<file path="src/rtl/program_counter.sv">
// program_counter
//   Program counter register for the single-cycle RISC-V core. Holds the address
//   of the instruction being fetched and loads the externally computed next PC
//   on every rising clock edge. There is no enable or stall.
//
// Ports
//   clk        in   system clock, rising-edge active
//   rst        in   asynchronous active-high reset; forces PC to RESET_VECTOR
//   NPC        in   next program counter, loaded at each rising edge out of reset
//   PC         out  current program counter (registered)
//   PC_plus4   out  PC + 4, combinational, wraps modulo 2^WIDTH
//   misaligned out  PC[1:0] != 0, combinational, informational only
module program_counter #(
   parameter int unsigned     WIDTH        = 32,
   parameter logic [WIDTH-1:0] RESET_VECTOR = '0
) (
   input  logic             clk,
   input  logic             rst,
   input  logic [WIDTH-1:0] NPC,
   output logic [WIDTH-1:0] PC,
   output logic [WIDTH-1:0] PC_plus4,
   output logic             misaligned
);

   logic [WIDTH-1:0] pc_d;
   logic [WIDTH-1:0] pc_q;

   // NPC is stored verbatim: no masking or alignment, the core owns legality.
   always_comb begin
      pc_d = NPC;
   end

   always_ff @(posedge clk or posedge rst) begin
      if (rst) begin
         pc_q <= RESET_VECTOR;
      end else begin
         pc_q <= pc_d;
      end
   end

   always_comb begin
      PC         = pc_q;
      // Carry out of the top bit is dropped, so 0xFFFFFFFC + 4 wraps to 0.
      PC_plus4   = pc_q + WIDTH'(4);
      misaligned = |pc_q[1:0];
   end

endmodule

</file>
<file path="config.mk">
export PLATFORM = ihp-sg13g2
export DESIGN_NAME = program_counter
export DESIGN_NICKNAME = d
export VERILOG_FILES = /design/src/rtl/program_counter.sv
export SDC_FILE = /design/constraint.sdc
export NUM_CORES = 1
export LEC_CHECK = 0
export BUFFER_PORTS_ARGS = -buffer_cell sg13g2_buf_2
export CAP_MARGIN = 10
export CORE_AREA = 20 20 106 109
export CTS_BUF_LIST = sg13g2_buf_8
export CTS_CLUSTER_DIAMETER = 100
export DETAILED_ROUTE_END_ITERATION = 10
export DIE_AREA = 0 0 126 129
export HOLD_SLACK_MARGIN = 0.06
export PLACE_DENSITY = 0.66
export REMOVE_ABC_BUFFERS = 1
export SLEW_MARGIN = 10
export SYNTH_ARGS = -nofsm -noshare
export SYNTH_HDL_FRONTEND = slang
export SYNTH_SLANG_ARGS = --single-unit
</file>
<file path="constraint.sdc">
create_clock -name clk -period 2.1 [get_ports clk]
set_clock_uncertainty 0.15 [all_clocks]
set_input_delay 0 -clock clk [delete_from_list [all_inputs] [get_ports clk]]
set_output_delay 0 -clock clk [all_outputs]
set_load 0.005 [all_outputs]
</file>
==> results of run 1 <==
[power groups by stage]
stage | clock network [mW] | registers, mW | logic (mW)
2_1_floorplan | 0 | 0.859 | 0.0297
3_3_place_gp | 0 | 0.861 | 0.106
3_5_place_dp | 0 | 0.861 | 0.106
4_1_cts | 0.472 | 0.856 | 0.145
5_1_grt | 0.498 | 0.860 | 0.155
6_report | 0.466 | 0.856 | 0.144
[path summary, 6_finish.rpt]
kind / endpoint / startpoint / cells after the start / slack (ns)
setup / recovery: PC_plus4[28] / PC[3] / 7 / 0.48
min in group asynchronous: PC[0] / rst / 3 / 0.36
max in group asynchronous: PC[4] / rst / 5 / 0.95
hold / removal: PC[7] / NPC[7] / 2 / 0.15
[Yosys cell counts, drive strengths merged]
cell,instances,area (um^2)
and4,1,14.5
nand4,8,87.1
nor2,3,21.8
nand2,12,87.1
nor3,4,36.3
dfrbpq,32,1570
nor4,7,109
nand3,6,54.4
and2,1,9.07
or2,1,9.07
buf,4,43.5
xnor2,18,261
or4,1,14.5
inv,7,38.1
xor2,11,160
[cell type report]
cell class,count,share of cell area [%]
sequential,32,37.7
timing repair buffer,138,35.5
multi-input combinational,73,20.8
clock buffer,9,5.10
inverter,7,0.916
[cell families (layout without fill, tap and decap cells)]
group	after synthesis	count (layout)
and+or+nand+nor	44	44
xor gates and xnor gates	29	29
buffers and inverters	11	154
DFF	32	32
[cells in the final DEF, fill, tap and decap left out, types with 4 or more instances in the layout]
cell and count:
inv_1 7, dfrbpq_1 32, buf_1 7, nor4_1 4, nand3_1 6, nand2_1 12
xor2_1 11, buf_2 98, xnor2_1 18, buf_8 9, dlygate4sd3_1 33, nor3_1 4
nand4_1 8
[stage by stage]
stage / hold slack, ns / worst slack (ns)
floorplan: -0.118 / 0.745
global placement: -0.0592 / 0.649
detailed placement: -0.0590 / 0.624
CTS: 0.136 / 0.439
global route: 0.130 / 0.278
finish: 0.145 / 0.475
[per-layer routing]
metal | up-vias | part of all wire (%)
Metal1 | 707 | -
Metal2 | 552 | 58
Metal3 | 9 | 42
Metal4 | 0 | 0.31
Metal5 | - | 0
[worst max-delay path: stages, from the launching register on]
cell,delay [ns]
dfrbpq_1,0.21
nand4_1,0.12
buf_1,0.16
or4_1,0.27
buf_1,0.15
nor4_1,0.15
xor2_1,0.15
buf_2,0.09
==> flow_summary.json, run 1 <==
{
  "status": "finished, final reports clean",
  "synth_compound_area_share_pct": 0,
  "tightest_slew_ns": 0.312,
  "setup_viol": 0,
  "pwr-share-comb_pct": 9.8,
  "n_antenna_cell": 0,
  "grt.total_usage_pct": 5.88,
  "die-height_um": 129,
  "clockBufferDepth": 2,
  "max_slew_margin_pct": 87.5,
  "grt_pass1_wl_um": 9780,
  "synth_comb_area_leader": "simple AND/OR/NAND/NOR gates",
  "synth.ff_latch_count": 32,
  "synth_cells": 116,
  "p_int_mw": 1.24,
  "core_area_um2": 7110,
  "crit_fanout": 8,
  "max_clock_freq_ghz": 0.615,
  "drt_first_pass_iters": 3,
  "placed_cells": 217,
  "crit_required_ns": 1.95,
  "root_buffer": "buf_8",
  "powerDensity_nw_per_um2": 352,
  "metal3_length_um": 2860,
  "grt_overflow": 0,
  "cts_setup_buffers": 0,
  "final.period_utilization_pct": 77.4,
  "grt_max_degree": 9,
  "htreeDepth": 3,
  "num_rows": 22,
  "num_vias": 1268,
  "p_sw_uw": 224,
  "port_buffers": 98,
  "die_area_um2": 16300,
  "area_delta_synth_final_pct": 65.6,
  "multi_input_area_um2": 864,
  "ant_nets": 0,
  "n_tap_cell": 0,
  "synth_xor_area_share_pct": 16.8,
  "place_congestion": 0.595,
  "clockPowerShare_pct": 31.8,
  "avgSynthCellArea_um2": 21.7,
  "largest_reg_flops": 32,
  "drc": 0,
  "p_leak_nw": 221,
  "start_util_pct": 35.4,
  "metal2_usage_pct": 16.1,
  "metal4_usage_pct": 0,
  "syn-cell-area_um2": 2510,
  "drv_fanout": 0,
  "boundaryPins": 99,
  "final_layout_size_suffix_gt1_share_pct": 42.5,
  "ys_types": 17,
  "ys_warn_count": 1,
  "fin_util_pct": 58.6,
  "stdcell_count": 259,
  "drtIter0Drc": 61,
  "fillers": 364,
  "power_frac_seq_pct": 58.4,
  "synthMuxAreaShare_pct": 0,
  "hold_path_class": "in2reg",
  "tns_ns": 0,
  "dpl.hpwl_um": 5280,
  "cp-end-kind": "primary output",
  "grt-busiest-layer": "Metal2",
  "cts.repair.resized": 0,
  "wl_metal4_um": 21,
  "switching_share_pct": 15.3,
  "fp.dieW_um": 126,
  "first_global_vias": 1410,
  "yosys.area_share.simple_pct": 17.6,
  "cts_made_buffers": 9,
  "hold_buffers": 33,
  "fin_area_um2": 4160,
  "seq_area_um2": 1570,
  "vdd_drop_max_mv": 2.15,
  "seq_area_frac_synth_pct": 62.4,
  "postPlaceCellArea_um2": 3410,
  "cts_sinks": 32,
  "rsz0062_at_grt": "no",
  "nNetsFinal": 295,
  "antenna_found_initial": 0,
  "slew_violations": 0,
  "min_period_ns": 1.62,
  "wl_metal2_um": 3900,
  "vias_per_cell": 4.90,
  "clk_pin_slew_worst_paths_ns": 0.02,
  "cts_tree": "done",
  "wirelength_um": 6780,
  "start_kind": "flip-flop",
  "critical_path_class": "reg2out",
  "wl_per_cell_um": 26.2,
  "use_metal3_pct": 8.48,
  "finalHoldViolCount": 0,
  "arrival_ns": 1.47,
  "cap_violations": 0,
  "p_total_mw": 1.47
}
No activity file was read; power rests on OpenSTA's default activity.
==> inputs of run 2 (changes only) <==
- PLACE_DENSITY: 0.66 -> 0.69
- clock period: 2.1 -> 1.49 ns (I/O delays scaled with it)
==> flow_summary.json, run 2 (synthesis gave the netlist of run 1 again) <==
{
  "ant_nets": 0,
  "grt_max_degree": 9,
  "crit_required_ns": 1.34,
  "max_slew_margin_pct": 85.8,
  "final.period_utilization_pct": 97.7,
  "setup_viol": 0,
  "place_congestion": 0.639,
  "worst_slack_ns": 0.0345,
  "boundaryPins": 99,
  "vias_per_cell": 4.95,
  "clk_pin_slew_worst_paths_ns": 0.03,
  "wl_metal4_um": 74,
  "largest_reg_flops": 32,
  "dpl.hpwl_um": 5580,
  "slew_violations": 0,
  "cp-end-kind": "primary output",
  "first_global_vias": 1431,
  "die_area_um2": 16300,
  "area_delta_synth_final_pct": 75.3,
  "final_layout_size_suffix_gt1_share_pct": 45.9,
  "grt_pass1_wl_um": 11100,
  "hold_ws_ns": 0.144,
  "wirelength_um": 7950,
  "metal3_length_um": 3520,
  "wl_metal2_um": 4360,
  "start_kind": "flip-flop",
  "core_area_um2": 7110,
  "dpl_worst_slack_ns": 0.0853,
  "grt_overflow": 0,
  "num_rows": 22,
  "cap_violations": 0,
  "n_tap_cell": 0,
  "final_cell_mix": "buf_2 (104), dlygate4sd3_1 (33), buf_1 (25)",
  "htreeDepth": 3,
  "rsz0062_at_grt": "yes",
  "hold_path_class": "in2reg",
  "critical_path_class": "reg2out",
  "fp.dieW_um": 126,
  "wl_per_cell_um": 28.1,
  "p_leak_nw": 213,
  "vdd_drop_max_mv": 4.46,
  "layout_commonest_cell": "buf_2",
  "min_period_ns": 1.46,
  "drt_first_pass_iters": 4,
  "start_util_pct": 35.4,
  "powerDensity_nw_per_um2": 476,
  "crit_fanout": 4,
  "clockBufferDepth": 2,
  "antenna_found_initial": 0,
  "num_vias": 1402,
  "cts_sinks": 32,
  "finalHoldViolCount": 0,
  "drv_fanout": 0,
  "port_buffers": 98,
  "drc": 0,
  "p_total_mw": 2.10,
  "arrival_ns": 1.31,
  "placed_cells": 223,
  "drtIter0Drc": 48,
  "die-height_um": 129,
  "cts_made_buffers": 9,
  "cts_tree": "done",
  "grt.total_usage_pct": 6.60,
  "n_antenna_cell": 0,
  "max_clock_freq_ghz": 0.687,
  "status": "finished, final reports clean",
  "nNetsFinal": 319,
  "tightest_slew_ns": 0.357,
  "stdcell_count": 283,
  "root_buffer": "buf_8",
  "tns_ns": 0
}
==> run 2: changes by cell type in the layout (fill, tap and decap cells not counted), sizes merged <==
cell / previous run / this run
buf: 114 / 138
==> run 2: layout make-up <==
class	count	area, um^2
inverters	7	38.1
multi-input cells	73	907
clock buffers	9	212
fillers	340	2700
repair buffers	162	1660
flip-flops and latches	32	1580
==> run 2: path summary, 6_finish.rpt <==
kind,slack [ns],cells after the start,endpoint,start
worst max-delay path,0.03,6,PC_plus4[30],PC[7]
worst min-delay path,0.14,2,PC[0],NPC[0]
max in group asynchronous,0.40,5,PC[27],rst
min in group asynchronous,0.40,3,PC[11],rst
==> run 2: repair_timing <==
action                                  in CTS  in global routing
pin swaps                                    4                 12
resized for setup                            1                 15
setup buffers                                6                 12
hold buffers                                33                  0
endpoints found under the setup margin      11                 14
endpoints found under the hold margin       34                  0
cloned                                       0                  0
==> run 2: stage by stage <==
step / area [um^2] / utilization (%)
floorplan: 2470 / -
global placement: 3450 / 48.6
detailed placement: 3450 / 48.6
CTS: 4260 / 59.9
global route: 4410 / 62.0
finish: 4410 / 62.0
==> run 2: layer usage <==
layer | GRT usage (%) | share of wire, %
Metal4 | 0 | 0.93
Metal5 | 0 | 0
Metal3 | 10.1 | 44
Metal2 | 17.3 | 55
==> run 2: worst max-delay path, stage by stage (launching register included) <==
cell,delay (ns)
dfrbpq_1,0.22
nand4_1,0.16
or4_1,0.26
buf_2,0.11
nor4_2,0.14
xor2_1,0.15
buf_2,0.10
==> run 2: power breakdown <==
part	internal, mW	switching (mW)
combinational	0.138	0.0858
sequential	1.18	0.0260
clock	0.441	0.222
total	1.76	0.334
==> inputs of run 3 (changes only) <==
- PLACE_DENSITY: 0.69 -> 0.7
==> flow_summary.json, run 3 (synthesis gave the netlist of run 1 again) <==
{
  "power_frac_seq_pct": 57.6,
  "fin_area_um2": 4480,
  "cap_violations": 0,
  "worst-path-buf-inv": 2,
  "n_tap_cell": 0,
  "drc": 0,
  "switching_share_pct": 15.9,
  "fillers": 335,
  "critical_path_class": "reg2out",
  "place_congestion": 0.620,
  "antenna_found_initial": 0,
  "crit_fanout": 4,
  "rsz0062_at_grt": "yes",
  "clk_pin_slew_worst_paths_ns": 0.02,
  "cp_slowest_cell": "or4_1",
  "wl_per_cell_um": 28.3,
  "finalHoldViolCount": 0,
  "max_slew_margin_pct": 82.7,
  "p_leak_nw": 207,
  "stdcell_count": 287,
  "crit_required_ns": 1.34,
  "wirelength_um": 8110,
  "final_cell_mix": "buf_2 (104), dlygate4sd3_1 (33), buf_1 (28)",
  "num_rows": 22,
  "port_buffers": 98,
  "grt_max_degree": 9,
  "max_clock_freq_ghz": 0.680,
  "critical-path-max-stage-delay_ns": 0.28,
  "ant_nets": 0,
  "cp-end-kind": "primary output",
  "root_buffer": "buf_8",
  "arrival_ns": 1.32,
  "htreeDepth": 3,
  "p_total_mw": 2.10,
  "first_global_vias": 1553,
  "die-height_um": 129,
  "dpl.hpwl_um": 5540,
  "powerDensity_nw_per_um2": 468,
  "min_period_ns": 1.47,
  "vdd_drop_max_mv": 7.36,
  "clockPowerShare_pct": 31.6,
  "cp_top_family": "simple AND/OR/NAND/NOR gates",
  "vias_per_cell": 5.08,
  "tightest_slew_ns": 0.434,
  "die_area_um2": 16300,
  "dpl_worst_slack_ns": 0.0930,
  "core_area_um2": 7110,
  "drtIter0Drc": 41,
  "clockBufferDepth": 2,
  "area_delta_synth_final_pct": 78.3,
  "grt.total_usage_pct": 6.53,
  "layout_commonest_cell": "buf_2",
  "fin_util_pct": 63.1,
  "n_antenna_cell": 0,
  "final_layout_size_suffix_gt1_share_pct": 47.0,
  "cts_made_buffers": 9,
  "worst_slack_ns": 0.0191,
  "boundaryPins": 99,
  "p_int_mw": 1.76,
  "nNetsFinal": 323,
  "hold_path_class": "in2reg",
  "slew_violations": 0,
  "drv_fanout": 0,
  "p_sw_uw": 334,
  "cp_cell_sequence": "nand4_1 -> or4_1 -> buf_8 -> nor4_2 -> xor2_1 -> buf_2",
  "pwr-share-comb_pct": 10.8,
  "placed_cells": 222,
  "setup_viol": 0,
  "fp.dieW_um": 126,
  "grt_overflow": 0,
  "status": "finished, final reports clean",
  "final.period_utilization_pct": 98.7,
  "postPlaceCellArea_um2": 3450,
  "cts_tree": "done",
  "start_util_pct": 35.4,
  "start_kind": "flip-flop",
  "largest_reg_flops": 32,
  "num_vias": 1458,
  "drt_first_pass_iters": 4,
  "cts_sinks": 32,
  "grt_pass1_wl_um": 11100
}
## run 3: cell count changes in the layout (fill, tap and decap cells not counted), sizes merged
| cell | change |
|---|---|
| buf | +4 |
## run 3: worst paths after layout
kind	start	endpoint	slack, ns	cells after the start
worst max-delay path	PC[11]	PC_plus4[30]	0.02	6
worst min-delay path	NPC[18]	PC[18]	0.15	2
max in group asynchronous	rst	PC[1]	0.51	4
min in group asynchronous	rst	PC[12]	0.40	3
## run 3: repair_timing
| action | CTS | global route |
|---|---|---|
| gates resized for setup | 3 | 22 |
| hold endpoints to repair | 33 | 0 |
| setup endpoints to repair | 10 | 22 |
| setup buffers | 9 | 14 |
| hold buffers | 33 | 0 |
| pin swaps | 4 | 10 |
## run 3: metrics by stage
step | TNS, ns | hold slack (ns)
after floorplan | 0 | -0.118
after global placement | 0 | -0.0590
after detailed placement | 0 | -0.0590
after CTS | -0.0479 | 0.135
after global routing | -0.753 | 0.139
final | 0 | 0.149
## run 3: power groups by stage
stage	combinational (mW)	sequential, mW	clock [mW]
2_1_floorplan	0.0419	1.21	0
3_3_place_gp	0.156	1.21	0
3_5_place_dp	0.157	1.21	0
4_1_cts	0.212	1.20	0.671
5_1_grt	0.243	1.21	0.708
6_report	0.226	1.21	0.662
## run 3: final cells by class
cell class	instances	area [um^2]	area share, %
Clock buffer	9	212	4.74
Inverter	7	38.1	0.850
Multi-Input combinational cell	73	940	21.0
Sequential cell	32	1580	35.3
Timing Repair Buffer	166	1710	38.1
## run 3: metal layers
layer	track usage [%]	up-vias	routed length, um
Metal1	-	761	-
Metal2	15.9	656	4380
Metal3	10.9	35	3530
Metal4	0	6	183
Metal5	0	-	21
